**src/rtl/aes_shift_mix_ark_pkg.sv**
```systemverilog
// Shared AES constants and the GF(2^8) doubling helper used by the
// ShiftRows/MixColumns/AddRoundKey pipeline.
package aes_pkg;

   localparam int         AES_W    = 128;
   localparam logic [7:0] AES_POLY = 8'h1B;

   typedef logic [AES_W-1:0] aes_state_t;
   typedef logic [3:0]       aes_tag_t;

   // Multiply by x in GF(2^8) modulo x^8+x^4+x^3+x+1
   function automatic logic [7:0] xtime(input logic [7:0] b);
      return {b[6:0], 1'b0} ^ (b[7] ? AES_POLY : 8'h00);
   endfunction

endpackage

```
**src/rtl/aes_shift_mix_ark_if.sv**
```systemverilog
// Beat-level valid/ready bus of the round stage: input beat (state, key,
// last flag, tag) on one side, keyed round output on the other.
interface aes_shift_mix_ark_if;
   import aes_pkg::*;

   logic       in_valid;
   logic       in_ready;
   aes_state_t state_in;
   aes_state_t round_key;
   logic       last_round;
   aes_tag_t   round_in;
   logic       out_valid;
   logic       out_ready;
   aes_state_t state_out;
   aes_tag_t   round_out;

   modport slave (
      input  in_valid, state_in, round_key, last_round, round_in, out_ready,
      output in_ready, out_valid, state_out, round_out
   );

   modport master (
      output in_valid, state_in, round_key, last_round, round_in, out_ready,
      input  in_ready, out_valid, state_out, round_out
   );

endinterface

```
**src/rtl/aes_shift_mix_ark_mixcolumn.sv**
```systemverilog
// One MixColumns column: 4 bytes (row 0 in the MSBs) through the
// circulant matrix [2 3 1 1; 1 2 3 1; 1 1 2 3; 3 1 1 2] over GF(2^8).
module aes_mixcolumn
   import aes_pkg::*;
(
   input  logic [31:0] i_col,
   output logic [31:0] o_col
);

   logic [7:0] w_a0, w_a1, w_a2, w_a3;
   logic [7:0] w_x0, w_x1, w_x2, w_x3;

   assign w_a0 = i_col[31:24];
   assign w_a1 = i_col[23:16];
   assign w_a2 = i_col[15:8];
   assign w_a3 = i_col[7:0];

   assign w_x0 = xtime(w_a0);
   assign w_x1 = xtime(w_a1);
   assign w_x2 = xtime(w_a2);
   assign w_x3 = xtime(w_a3);

   // 3*a is expressed as xtime(a) ^ a
   assign o_col[31:24] = w_x0 ^ (w_x1 ^ w_a1) ^ w_a2 ^ w_a3;
   assign o_col[23:16] = w_a0 ^ w_x1 ^ (w_x2 ^ w_a2) ^ w_a3;
   assign o_col[15:8]  = w_a0 ^ w_a1 ^ w_x2 ^ (w_x3 ^ w_a3);
   assign o_col[7:0]   = (w_x0 ^ w_a0) ^ w_a1 ^ w_a2 ^ w_x3;

endmodule

```
**src/rtl/aes_shift_mix_ark.sv**
```systemverilog
// Two-stage AES round tail: S1 holds ShiftRows+MixColumns (bypassed on the
// final round) plus key and tag, S2 holds the AddRoundKey result.
module aes_shift_mix_ark
   import aes_pkg::*;
(
   input  logic                 clk,
   input  logic                 rst,
   input  logic                 sys_en,
   aes_shift_mix_ark_if.slave   bus
);

   aes_state_t w_sr;
   aes_state_t w_mix;
   aes_state_t w_s1_d;

   logic       w_adv_p2;
   logic       w_ld_p1;
   logic       w_in_fire;

   logic       r_vld_p1;
   aes_state_t r_state_p1;
   aes_state_t r_key_p1;
   aes_tag_t   r_round_p1;

   logic       r_vld_p2;
   aes_state_t r_state_p2;
   aes_tag_t   r_round_p2;

   // Byte (r,c) sits at index r+4c; row r rotates left by r columns
   for (genvar c = 0; c < 4; c++) begin : g_sr_col
      for (genvar r = 0; r < 4; r++) begin : g_sr_row
         assign w_sr[AES_W-1-8*(r+4*c) -: 8] =
            bus.state_in[AES_W-1-8*(r+4*((c+r)%4)) -: 8];
      end
   end

   for (genvar c = 0; c < 4; c++) begin : g_mix
      aes_mixcolumn u_mixcolumn (
         .i_col (w_sr[AES_W-1-32*c -: 32]),
         .o_col (w_mix[AES_W-1-32*c -: 32])
      );
   end

   assign w_s1_d = bus.last_round ? w_sr : w_mix;

   assign w_adv_p2  = sys_en & (~r_vld_p2 | bus.out_ready);
   assign w_ld_p1   = sys_en & ~rst & (~r_vld_p1 | w_adv_p2);
   assign w_in_fire = bus.in_valid & w_ld_p1;

   assign bus.in_ready  = w_ld_p1;
   assign bus.out_valid = r_vld_p2;
   assign bus.state_out = r_state_p2;
   assign bus.round_out = r_round_p2;

   always_ff @(posedge clk) begin
      if (rst) begin
         r_vld_p1 <= 1'b0;
         r_vld_p2 <= 1'b0;
      end else begin
         if (w_adv_p2) r_vld_p2 <= r_vld_p1;
         if (w_ld_p1)  r_vld_p1 <= bus.in_valid;
      end
   end

   // ---- S1: shifted/mixed state, key and tag of the accepted beat ----
   always_ff @(posedge clk) begin
      if (w_in_fire) begin
         r_state_p1 <= w_s1_d;
         r_key_p1   <= bus.round_key;
         r_round_p1 <= bus.round_in;
      end
   end

   // ---- S2: AddRoundKey result, held while downstream stalls ----
   always_ff @(posedge clk) begin
      if (rst) begin
         r_state_p2 <= '0;
         r_round_p2 <= '0;
      end else if (w_adv_p2 && r_vld_p1) begin
         r_state_p2 <= r_state_p1 ^ r_key_p1;
         r_round_p2 <= r_round_p1;
      end
   end

endmodule
```
**src/flat_wrapper.sv**
```systemverilog
// flat-port wrapper written by rule: the top's interface ports become plain ports
module aes_shift_mix_ark_flat import aes_pkg::*;
  (clk, rst, sys_en, bus_in_valid, bus_state_in, bus_round_key, bus_last_round, bus_round_in, bus_out_ready, bus_in_ready, bus_out_valid, bus_state_out, bus_round_out);
  aes_shift_mix_ark_if bus_i ();
  input  logic clk;
  input  logic rst;
  input  logic sys_en;
  input wire logic [$bits(bus_i.in_valid)-1:0] bus_in_valid;
  input wire logic [$bits(bus_i.state_in)-1:0] bus_state_in;
  input wire logic [$bits(bus_i.round_key)-1:0] bus_round_key;
  input wire logic [$bits(bus_i.last_round)-1:0] bus_last_round;
  input wire logic [$bits(bus_i.round_in)-1:0] bus_round_in;
  input wire logic [$bits(bus_i.out_ready)-1:0] bus_out_ready;
  output wire logic [$bits(bus_i.in_ready)-1:0] bus_in_ready;
  output wire logic [$bits(bus_i.out_valid)-1:0] bus_out_valid;
  output wire logic [$bits(bus_i.state_out)-1:0] bus_state_out;
  output wire logic [$bits(bus_i.round_out)-1:0] bus_round_out;
  assign bus_i.in_valid = bus_in_valid;
  assign bus_i.state_in = bus_state_in;
  assign bus_i.round_key = bus_round_key;
  assign bus_i.last_round = bus_last_round;
  assign bus_i.round_in = bus_round_in;
  assign bus_i.out_ready = bus_out_ready;
  assign bus_in_ready = bus_i.in_ready;
  assign bus_out_valid = bus_i.out_valid;
  assign bus_state_out = bus_i.state_out;
  assign bus_round_out = bus_i.round_out;
  aes_shift_mix_ark u_core (.clk(clk), .rst(rst), .sys_en(sys_en), .bus(bus_i));
endmodule
```
**config.mk**
```make
export PLATFORM = asap7
export DESIGN_NAME = aes_shift_mix_ark_flat
export DESIGN_NICKNAME = d
export VERILOG_FILES = /design/src/rtl/aes_shift_mix_ark_pkg.sv /design/src/rtl/aes_shift_mix_ark_if.sv /design/src/rtl/aes_shift_mix_ark_mixcolumn.sv /design/src/rtl/aes_shift_mix_ark.sv /design/src/flat_wrapper.sv
export SDC_FILE = /design/constraint.sdc
export NUM_CORES = 1
export LEC_CHECK = 0
export BUFFER_PORTS_ARGS = -buffer_cell BUFx2_ASAP7_75t_R
export CELL_PAD_IN_SITES_DETAIL_PLACEMENT = 1
export CELL_PAD_IN_SITES_GLOBAL_PLACEMENT = 1
export CORE_UTILIZATION = 46
export CORNER = BC
export DETAILED_ROUTE_END_ITERATION = 10
export GPL_ROUTABILITY_DRIVEN = 0
export PLACE_DENSITY_LB_ADDON = 0.1
export SLEW_MARGIN = 20
export SYNTH_ARGS = -nofsm -noshare
export SYNTH_HDL_FRONTEND = slang
export SYNTH_HIERARCHICAL = 1
export SYNTH_MINIMUM_KEEP_SIZE = 0
export SYNTH_SLANG_ARGS = --single-unit
```
**constraint.sdc**
```tcl
# times in ps, capacitances in fF
create_clock -name clk -period 190 [get_ports clk]
set_clock_uncertainty 5 [all_clocks]
set_input_delay 9.5 -clock clk [delete_from_list [all_inputs] [get_ports clk]]
set_output_delay 9.5 -clock clk [all_outputs]
set_load 5 [all_outputs]
```
==> results.md, run 1 <==
- The post-synthesis cell count is 2280.
- Of the cells placed in the final design, the portion with a size suffix greater than 1 is roughly two thirds.
- The endpoint arrival time on the critical path is 278 ps.
- The setup slack at placement is -3.716 ps.
- The number of standard-cell rows in the floorplan is 97.
- The vias after detailed routing is 27790.
- The required arrival time at the worst endpoint is ~250 ps.
- The core region area is 691.6 um^2.
- The post-synth design cell area is 322.6 um^2.
- On the final layout, the worst hold slack is 3.408 ps.
- The maximum operating frequency is 4.507 GHz.
- Dividing the detail-routed wire length by the instance count gives 2.766 um.
- The die is 28.48 um wide.
- The first routing iteration left 504 violations.
- The number of iterations in the first detailed-routing pass is 4.
- For this run the aggregate overflow at the end of global routing stands at 0.
- Leaving out fill and tap cells, the most frequent cells in the layout are BUFx2_ASAP7_75t_R (1521), XNOR2x2_ASAP7_75t_R (460), DFFHQNx1_ASAP7_75t_R (394).
- Across the whole layout, storage elements account for 114.9 um^2.
- The tree is rooted in a BUFx8_ASAP7_75t_R.
- Setup repair after global routing could not meet its margin everywhere.
- The starting utilization of the core area is 46.64%.
- The relative slew slack is 47.84%.
- The static leakage is roughly 330 nW.
- The area of the multi-input gates is approximately 190 um^2.
- The final reports fail on negative setup slack.
- The die outline area is 811.1 um^2.
- The run finished, with violations left.
- In the routed design, unresolved DRC markers number 0.
- In this run the power density over the cells is 24470 nW/um^2.
- The transition time at the pin with the least slew margin is 166.9 ps.
- The final setup violation count is 346.
- The die is 28.48 um tall.
- Clock-pin slew was measured on the worst setup and hold paths at 16 ps.
- The via count of the first global-routing pass is 22910.
- The setup slack after layout is -31.90 ps.
- After the last flow step, the layout net total stands at 4101.
- The number of antenna repair diodes is 0.
- STA classifies the critical path endpoint as a flip-flop.
- The layout has 5398 filler cells.
- The share of the clock period used by the worst path is 116.8%.
- The final number of max-transition violations is 0.
- The path class of the tightest hold or removal check is primary input to flip-flop.
- In this run the worst path has a maximum fanout of 14.
- The total wire length is about 11000 um.
- The top-level port count is 400.
- The overall power is 11.34 mW.
- The number of nets in the synthesized netlist is 2546.
- The first global-routing pass estimated ~12000 um of wire.
- The smallest clock period supported by the final layout is computed as about 220 ps.
- The maximum buffer depth of the clock tree is 3.
- The final number of hold-violating endpoints is 0.
- Relative to the synthesized area, the layout overhead comes to 43.68%.
- In this run the remaining antenna-violating nets after routing total 0.
- The core occupancy in the finished layout is 67.01%.
- TritonCTS built the clock tree.
- The count of unique library cells instantiated by Yosys is 20.
- The total number of H-tree levels is 1.
- Max-cap violations in this run came to 0.
- The start-to-end type of the worst setup path is flip-flop to flip-flop.
- Clock latency on the worst-skew pair, taken at its later pin, is approximately 75 ps.
- STA classifies the critical path startpoint as a flip-flop.
- The CTS buffer count is 23.
- The largest net degree at the start of global routing is 65.
- Averaged over all synthesized cells, the footprint is 0.1415 um^2.
- The count of port buffers added during placement is 399.
- The peak supply drop is around 14 mV.
- The sum of net half-perimeters after detailed placement is approximately 5600 um.
- The number of warnings printed during yosys synthesis is 37.
- The total number of clock tree sinks is between 300 and 400.
- The flip-flop and latch count after synthesis is 394.
- In the global route stage, overall resource usage came out at 11.66%.
- Leaving out fill and tap cells, the most frequent cell in the layout is BUFx2_ASAP7_75t_R.
- The routed via count divided by cell count is between 6 and 7.
- The fraction of the yosys area taken by sequential cells is between 30% and 40%.
-- sequential cells by signal, indices dropped and copies added, names as in the netlist --
register,flops
u_core/bus.state_out,128
u_core/r_key_p1,128
u_core/r_state_p1,128
u_core/bus.round_out,4
u_core/r_round_p1,4
u_core/bus.out_valid,1
u_core/r_vld_p1,1
-- cell usage after synthesis --
master | n | area share, %
BUFx4f_ASAP7_75t_R | 9 | 0.33
AND4x2_ASAP7_75t_R | 1 | 0.036
XNOR2x2_ASAP7_75t_R | 460 | 23
INVx1_ASAP7_75t_R | 265 | 3.6
AO221x1_ASAP7_75t_R | 1 | 0.045
BUFx6f_ASAP7_75t_R | 31 | 1.4
BUFx3_ASAP7_75t_R | 20 | 0.54
INVx2_ASAP7_75t_R | 1 | 0.018
AOI21x1_ASAP7_75t_R | 128 | 4.6
AND3x1_ASAP7_75t_R | 2 | 0.054
NOR2x1_ASAP7_75t_R | 133 | 3.6
OA211x2_ASAP7_75t_R | 261 | 9.4
OR3x1_ASAP7_75t_R | 1 | 0.027
NAND2x1_ASAP7_75t_R | 261 | 7.1
XOR2x2_ASAP7_75t_R | 24 | 1.2
XNOR2x1_ASAP7_75t_R | 76 | 4.1
BUFx2_ASAP7_75t_R | 78 | 1.8
DFFHQNx1_ASAP7_75t_R | 394 | 36
OA21x2_ASAP7_75t_R | 1 | 0.032
AO21x1_ASAP7_75t_R | 133 | 3.6
-- cell type report --
class / instances / area share, %
inverters: 266 / 2.517
flip-flops and latches: 394 / 24.79
clock inverters: 6 / 0.1604
clock buffers: 35 / 1.985
multi-input cells: 1482 / 40.06
well taps: 243 / 1.529
repair buffers: 1668 / 28.96
-- critical path: stages, from the launching register on --
cell	delay [ps]
DFFHQNx1_ASAP7_75t_R	40
BUFx3_ASAP7_75t_R	16
INVx2_ASAP7_75t_R	4
OA211x2_ASAP7_75t_R	37
BUFx12f_ASAP7_75t_R	18
BUFx4_ASAP7_75t_R	38
NAND2x1_ASAP7_75t_R	13
OA211x2_ASAP7_75t_R	21
-- layer usage --
layer | track usage (%) | wire, um | up-vias
M5 | 3.058 | 419 | 2
M1 | - | - | 10240
M7 | 0 | 0 | -
M4 | 2.369 | 861 | 345
M3 | 24.93 | 6171 | 1713
M2 | 26.17 | 3873 | 15500
M6 | 0 | 0 | 0
-- cell families (layout without fill, tap and decap cells) --
group,after synthesis,in the layout,share of synthesized area (%)
and+or+nand+nor,398,398,10.80
xor gates and xnor gates,560,560,28.19
AOI/OAI and AO/OA,524,524,17.75
buffers and inverters,404,1975,7.643
DFF,394,394,35.62
-- stage by stage --
step | cell area (um^2) | TNS (ps) | std cells
after floorplan | 322.6 | 0 | 2280
after CTS | 408.3 | -112.6 | 3490
after global placement | 355.4 | -1.459 | 2863
after detailed placement | 355.4 | -46.00 | 2863
after global routing | 463.5 | -4427 | 4094
final | 463.5 | -3037 | 4094
-- repair_timing --
action | 4_1_cts | 5_1_grt
resized for setup | 5 | 152
gates cloned | 0 | 36
hold buffers | 583 | 563
setup endpoints to repair | 6 | 240
endpoints found under the hold margin | 284 | 211
setup buffers | 3 | 29
pin swaps | 1 | 41
-- worst paths after layout --
kind,end,startpoint,cells after the start,slack [ps]
min,u_core/r_state_p1[19],bus_state_in[115],7,3
max reg2reg,u_core/bus.state_out[89],u_core/r_vld_p1,7,-32
min reg2reg,u_core/r_state_p1[41],u_core/r_state_p1[41],1,32
max,u_core/bus.state_out[89],u_core/r_vld_p1,7,-32
-- where the power goes --
| group | leakage, nW | internal, mW | switching, mW |
|---|---|---|---|
| Sequential | 60.9 | 3.93 | 0.492 |
| Clock | 9.50 | 1.38 | 1.21 |
| Combinational | 259 | 2.60 | 1.74 |
| Total | 329 | 7.90 | 3.44 |
Note: power is estimated with default switching activity, not from simulation.
==> run 2: changes to the inputs <==
--- a/config.mk
+++ b/config.mk
@@ -5,12 +5,13 @@
 export SDC_FILE = /design/constraint.sdc
 export NUM_CORES = 1
 export LEC_CHECK = 0
-export BUFFER_PORTS_ARGS = -buffer_cell BUFx2_ASAP7_75t_R
+export CAP_MARGIN = 20
 export CELL_PAD_IN_SITES_DETAIL_PLACEMENT = 1
 export CELL_PAD_IN_SITES_GLOBAL_PLACEMENT = 1
-export CORE_UTILIZATION = 46
+export CORE_UTILIZATION = 51
 export CORNER = BC
 export DETAILED_ROUTE_END_ITERATION = 10
+export DONT_BUFFER_PORTS = 1
 export GPL_ROUTABILITY_DRIVEN = 0
 export PLACE_DENSITY_LB_ADDON = 0.1
 export SLEW_MARGIN = 20
==> run 2 against run 1 <==
Compared with the run above: sequential power hardly changed; sequential share of layout area up 1.5 points; global-route usage increased by 0.20 points; the run ends with negative hold slack, max-slew violations, negative setup slack unresolved.
==> results.md, run 2 (synthesis gave the netlist of run 1 again) <==
- The run finished, with violations left.
- The final reports fail on negative hold slack, max-slew violations, negative setup slack.
- TritonCTS built the clock tree.
- The depth of the worst hold-timing path is 4.
- Hold timing on the final database bottoms out at a slack of -35.41 ps.
- The total number of clock tree sinks is ~390.
- Setup repair after global routing could not meet its margin everywhere.
- The number of placed instances with taps included is 2445.
- Once routing completed, OpenROAD measured the worst setup slack at -52.99 ps.
- Walking the worst path, the cells encountered are BUFx2 -> BUFx16f -> BUFx24 -> NAND2x1 -> BUFx2 -> OA211x2 -> AOI21x1.
- The final setup violation count is 371.
- The maximum operating frequency is between 4 and 5 GHz.
- Summed over all nets, the half-perimeter wirelength after detailed placement is 5241 um.
- STA puts the critical path data required time at between 200 and 300 ps.
- The x dimension of the die is ~27 um.
- The worst-skew pair later-pin latency is roughly 75 ps.
- The global-route wire length before repair is 11270 um.
- The most numerous cell type found on the critical path is BUFx2_ASAP7_75t_R.
- In this run the worst path has a maximum fanout of 106.
- Across the whole layout, storage elements account for approximately 110 um^2.
- After clock tree synthesis, the clock-pin slew on the worst setup and hold paths is 18 ps.
- Wire segments on M4 add up to 1027 um in the final route.
- For this design the top-level I/O count stands at 400.
- The count of port buffers added during placement is 0.
- The worst hold path terminates at u_core/r_key_p1[25].
- The final number of hold-violating endpoints is 96.
- For this run, design rule violations remaining after detail routing come to 0.
- In the layout the commonest cells are BUFx2_ASAP7_75t_R (1121), XNOR2x2_ASAP7_75t_R (460), DFFHQNx1_ASAP7_75t_R (394).
- The start-to-end type of the worst setup path is primary input to flip-flop.
- The share of the clock period used by the worst path is 127.9%.
- The net count of the finished layout is 3703.
- The core region is 623.7 um^2.
- The via count of the first global-routing pass is 20570.
- The total grt overflow is 0.
- For the final routed database, the setup TNS stands at -4942 ps.
- The reported max-cap violation count is 0.
- The endpoint arrival time on the critical path is just over 300 ps.
- The total number of H-tree levels is 1.
- The worst register-to-register path ends at u_core/bus.state_out[109].
- The detailed router put a total of 3576 um of wire on M2.
- In the routed layout, each cell is associated on average with a via count of 7.182.
- The areal power density over the cells is 25320 nW/um^2.
- The startpoint identified for the worst register-to-register timing path is u_core/r_vld_p1.
- The worst min-delay path class is primary input to flip-flop.
- In the detailed route, the total length drawn on M3 is between 5000 and 6000 um.
- After filler insertion, the fill cell instance count of the layout stands at 4668.
- The final instance area is 437.5 um^2.
- The total wire length is 11120 um.
- The critical path's slowest cell is BUFx24_ASAP7_75t_R.
- The layout cell share with drive strength beyond 1 is 61.75%.
- The total cell area at the placement stage is 325.5 um^2.
- The vias after detailed routing is 26440.
- The leading cell type in the layout, fill and taps excluded is BUFx2_ASAP7_75t_R.
- The starting utilization of the core area is 51.72%.
- The peak supply drop is 10.50 mV.
- Counting cells, the worst reg-to-reg path comes to 9.
- The count of non-filler cells in the finished layout is 3682.
- The relative slew slack is -7.538%.
- The launch point of the worst hold path is bus_round_key[25].
- 0 antenna diodes ended up in the layout.
- STA classifies the critical path endpoint as a flip-flop.
- The core occupancy in the finished layout is 70.15%.
- The maximum buffer depth of the clock tree is 3.
- In this run, CTS created clock tree buffers numbering 22.
- The first detailed-routing pass ran for 4 iterations.
- The cell sitting at the root of the clock tree is a BUFx8_ASAP7_75t_R.
- The register-to-register path setup slack is -22 ps.
- The clock period minus final worst setup slack is 243.0 ps.
- In this run the core area contains 92 standard-cell rows.
- In the global route stage, overall resource usage came out at 11.86%.
- The number of design-rule violations left by the first detailed-router iteration is 574.
- In this run the vertical extent of the chip is 27.15 um.
- The transition time at the pin with the least slew margin is 344.1 ps.
- The area of the multi-input gates is approximately 190 um^2.
- The count of nets left with antenna violations once routing finished came out at 0.
- The final number of max-transition violations was 34.
- The synthesis-to-layout area growth is 35.64%.
- On the worst path, the slowest cell contributes a delay of 55 ps.
- The largest net degree at the start of global routing is 130.
- The average routed wire per standard cell is 3.020 um.
- Prior to clock tree synthesis, the placed netlist has a worst setup slack of -7.314 ps.
- The static leakage is around 320 nW.
- The die covers 737.1 um^2.
- The worst setup path is launched from a primary input.
- Overall power consumption after layout is estimated at 11.08 mW.
==> run 2: repair_timing <==
| action | CTS | global route |
|---|---|---|
| setup buffers | 12 | 28 |
| hold buffers | 502 | 616 |
| gates resized for setup | 63 | 172 |
| pin swaps | 4 | 47 |
| cloned | 12 | 30 |
| hold endpoints to repair | 269 | 265 |
| endpoints found under the setup margin | 59 | 356 |
==> run 2: area by class of cell <==
| class | instances | area share (%) |
|---|---|---|
| Clock buffer | 34 | 1.956 |
| Multi-Input combinational cell | 1482 | 42.80 |
| Inverter | 266 | 2.666 |
| Timing Repair Buffer | 1271 | 24.70 |
| Sequential cell | 394 | 26.26 |
| Clock inverter | 4 | 0.07997 |
| Tap cell | 231 | 1.539 |
==> run 2: routing by layer <==
layer  GRT usage, %  part of all wire [%]  vias to the layer above
M7                0                     0                        -
M6                0                     0                        0
M5            3.185                   5.0                        0
M4            3.689                   9.2                      410
M3            24.94                    54                     1888
M2            25.88                    32                    14700
M1                -                     -                     9445
==> run 2: where the power goes <==
part           leakage [nW]  internal (mW)  switching [mW]  total [mW]
registers              60.9           3.93           0.497        4.42
logic                   246           2.49            1.74        4.23
clock network          8.63           1.26            1.16        2.43
==> run 2: critical path: cells and delay by family <==
kind,cells,cell delay [ps]
AOI/OAI and AO/OA,2,29
buffers and inverters,4,145
and+or+nand+nor,1,28
==> run 2: worst max-delay path by stage <==
| stage | endpoint | slack (ps) | start |
|---|---|---|---|
| 2_1_floorplan | u_core/bus.state_out[10] | 10 | u_core/r_vld_p1 |
| 3_3_place_gp | u_core/r_key_p1[56] | -2 | u_core/r_vld_p1 |
| 3_5_place_dp | u_core/r_state_p1[49] | -7 | bus_last_round |
| 4_1_cts | bus_in_ready | -11 | u_core/r_vld_p1 |
| 5_1_grt | u_core/bus.state_out[109] | -29 | u_core/r_vld_p1 |
| 6_report | u_core/r_state_p1[53] | -53 | bus_last_round |
==> run 3: changes to the inputs <==
--- a/config.mk
+++ b/config.mk
@@ -13,6 +13,7 @@
 export DETAILED_ROUTE_END_ITERATION = 10
 export DONT_BUFFER_PORTS = 1
 export GPL_ROUTABILITY_DRIVEN = 0
+export GPL_TIMING_DRIVEN = 0
 export PLACE_DENSITY_LB_ADDON = 0.1
 export SLEW_MARGIN = 20
 export SYNTH_ARGS = -nofsm -noshare
==> run 3 against run 2 <==
Compared with the run above: the run ends with negative hold slack, negative setup slack unresolved; hold slack gained 1.1 ps; via count is 2.9% higher; critical path depth rose by 1; utilization down 0.61 points; sequential power hardly changed; final area fell by 0.88%; first-iteration DRC count fell by 8.5%; largest cell class unchanged.
==> results.md, run 3 (synthesis gave the netlist of run 1 again) <==
- In this run, the number of DRC markers left after iteration 0 of detailed routing was 525.
- The repair_antennas step left the layout with diodes totalling 0.
- The count of non-filler cells in the finished layout is 3731.
- The M2 wire length is 3712 um.
- The number of placed instances with taps included is around 2500.
- The buffer and inverter count on the worst path is 4.
- Dividing the detail-routed wire length by the instance count gives 3.157 um.
- The share of the clock period used by the worst path is 115.1%.
- The final setup violation count is between 300 and 400.
- The worst path in the final design needs a cycle of 218.6 ps, including I/O delays and setup.
- The library cell used most frequently in the layout, excluding fill and tap cells, is BUFx2_ASAP7_75t_R.
- The y dimension of the die is between 20 and 30 um.
- The maximum buffer depth of the clock tree is 3.
- The checks that failed: negative hold slack, negative setup slack.
- The total grt overflow is 0.
- The element type at the critical path end is a flip-flop.
- The critical path is of the flip-flop to flip-flop type.
- The CTS buffer count is 22.
- The peak supply drop is 9.880 mV.
- The total wire length is 11780 um.
- The count of buffers added on input and output ports is 0.
- In this run the worst hold path is classified as primary input to flip-flop.
- Summed over all cells, the static leakage comes to ~310 nW.
- The top-level port count is 400.
- The first detailed-routing pass ran for 5 iterations.
- Cells with a size suffix above 1 make up about three fifths of the layout.
- On the final layout, the worst hold slack is -34.33 ps.
- The final instance area is 433.7 um^2.
- The vias after detailed routing is 27220.
- The initialized floorplan defines between 90 and 100 standard-cell rows.
- On the critical path the largest part of the delay comes from buffers and inverters.
- After detailed routing, the M4 layer carries around 1300 um of wire.
- The wire length on M3 is 6309 um.
- The remaining antenna violation count after routing is 0.
- In the routed design, unresolved DRC markers number 0.
- TritonCTS built the clock tree.
- The total number of H-tree levels is 1.
- From synthesis to final layout, the design area changed by 34.46%.
- The HPWL after detailed placement is 5926 um.
- Among the stages of the critical path, the cell type that occurs most often is BUFx12f_ASAP7_75t_R.
- The total cell area at the placement stage is about 330 um^2.
- STA puts the critical path data required time at 253 ps.
- The sort of element at the start of the critical path is a flip-flop.
- The global-route wire length before repair is 12200 um.
- In the global route stage, overall resource usage came out at a little over an eighth.
- The initial utilization of the core area, before any placement, comes to between 50% and 60%.
- Entering global routing, the biggest net connects 25 pins.
- The endpoint arrival time on the critical path is 281 ps.
- The via count of the first global-routing pass came to 21250.
- Setup repair after global routing could not meet its margin everywhere.
- The flow ran to the end, but the final reports show violations.
- Dividing the detail-routed via count by the number of cells gives 7.296.
- The top fanout value on the critical path is 14.
- The total number of clock tree sinks is 394.
- The areal power density over the cells is between 20000 and 30000 nW/um^2.
- The final number of hold-violating endpoints is 88.
- The setup slack after layout is -28.61 ps.
- In the layout the commonest cells are BUFx2_ASAP7_75t_R (1205), XNOR2x2_ASAP7_75t_R (460), DFFHQNx1_ASAP7_75t_R (394).
- The core region area is 623.7 um^2.
- The die outline area is 737.1 um^2.
- The net count of the finished layout is 3752.
- The x dimension of the die is about 27 um.
- After clock tree synthesis, the clock-pin slew on the worst setup and hold paths is 20 ps.
- The critical path's slowest cell is DFFHQNx1_ASAP7_75t_R.
- The final number of max-transition violations is 0.
- Traced cell by cell, the critical path runs through OR3x1 -> AND4x2 -> BUFx6f -> BUFx12f -> BUFx3 -> BUFx12f -> NOR2x1 -> AO21x1.
- In this run the tightest slew margin relative to its limit is 83.14%.
- The maximum operating frequency is 4.574 GHz.
- The reported max-cap violation count is 0.
- For the final routed database, the setup TNS stands at -6595 ps.
- The core occupancy in the finished layout is 69.53%.
- CTS placed an instance of BUFx8_ASAP7_75t_R at the clock tree root.
- The worst-skew pair later-pin latency is 77 ps.
- For the pin with the worst max-slew slack, the measured transition is 53.97 ps.
- On the worst path, the slowest cell contributes a delay of about 45 ps.
-- run 3: cell types whose count changed in the layout (fill, tap and decap cells not counted), sizes merged --
cell,before,now
INV,270,271
BUF,1305,1353
-- run 3: path summary, 6_finish.rpt --
path | depth (start not counted) | end | startpoint | slack (ps)
max | 8 | u_core/r_key_p1[60] | u_core/bus.out_valid | -29
min reg2reg | 1 | u_core/r_state_p1[13] | u_core/r_state_p1[13] | 33
max reg2reg | 8 | u_core/r_key_p1[60] | u_core/bus.out_valid | -29
min | 4 | u_core/r_round_p1[2] | bus_round_in[2] | -34
-- run 3: power breakdown --
group	internal, mW	switching (mW)
Clock	1.34	1.19
Combinational	2.44	1.73
Sequential	3.92	0.472
-- run 3: timing repair --
action	in CTS	in global routing
pin swaps	2	18
gates cloned	2	19
gates resized for setup	26	131
hold endpoints to repair	313	261
setup buffers	5	25
setup endpoints to repair	371	359
hold buffers	512	624
-- run 3: worst reg2reg max path: cells and delay by family (launching register included) --
family | cells | stage delay (ps)
AO/OA/AOI/OAI | 1 | 19
AND/OR/NAND/NOR | 3 | 64
buffers and inverters | 4 | 77
flip-flops | 1 | 45
-- run 3: final cells by class --
type / instances / area, um^2
Clock buffer: 33 / 8.923
Multi-Input combinational cell: 1482 / 183.8
Clock inverter: 5 / 0.4374
Sequential cell: 394 / 114.9
Buffer: 134 / 17.28
Fill cell: 4821 / 190.0
Tap cell: 231 / 6.736
Inverter: 266 / 11.66
Timing Repair Buffer: 1186 / 89.99
-- run 3: per-stage QoR --
stage	hold slack (ps)	setup WS (ps)	power, mW
after CTS	-60.08	-6.605	10.41
after global placement	1.229	-14.53	7.624
after global routing	-37.22	-28.58	11.27
after detailed placement	1.437	-17.66	7.660
final	-34.33	-28.61	11.09
after floorplan	0.8202	10.37	7.402
-- run 3: per-layer routing --
metal | global-route usage [%] | share of wire (%)
M2 | 28.14 | 32
M3 | 28.27 | 54
M4 | 4.108 | 11
M5 | 3.446 | 4.2
M6 | 0 | 0
M7 | 0 | 0
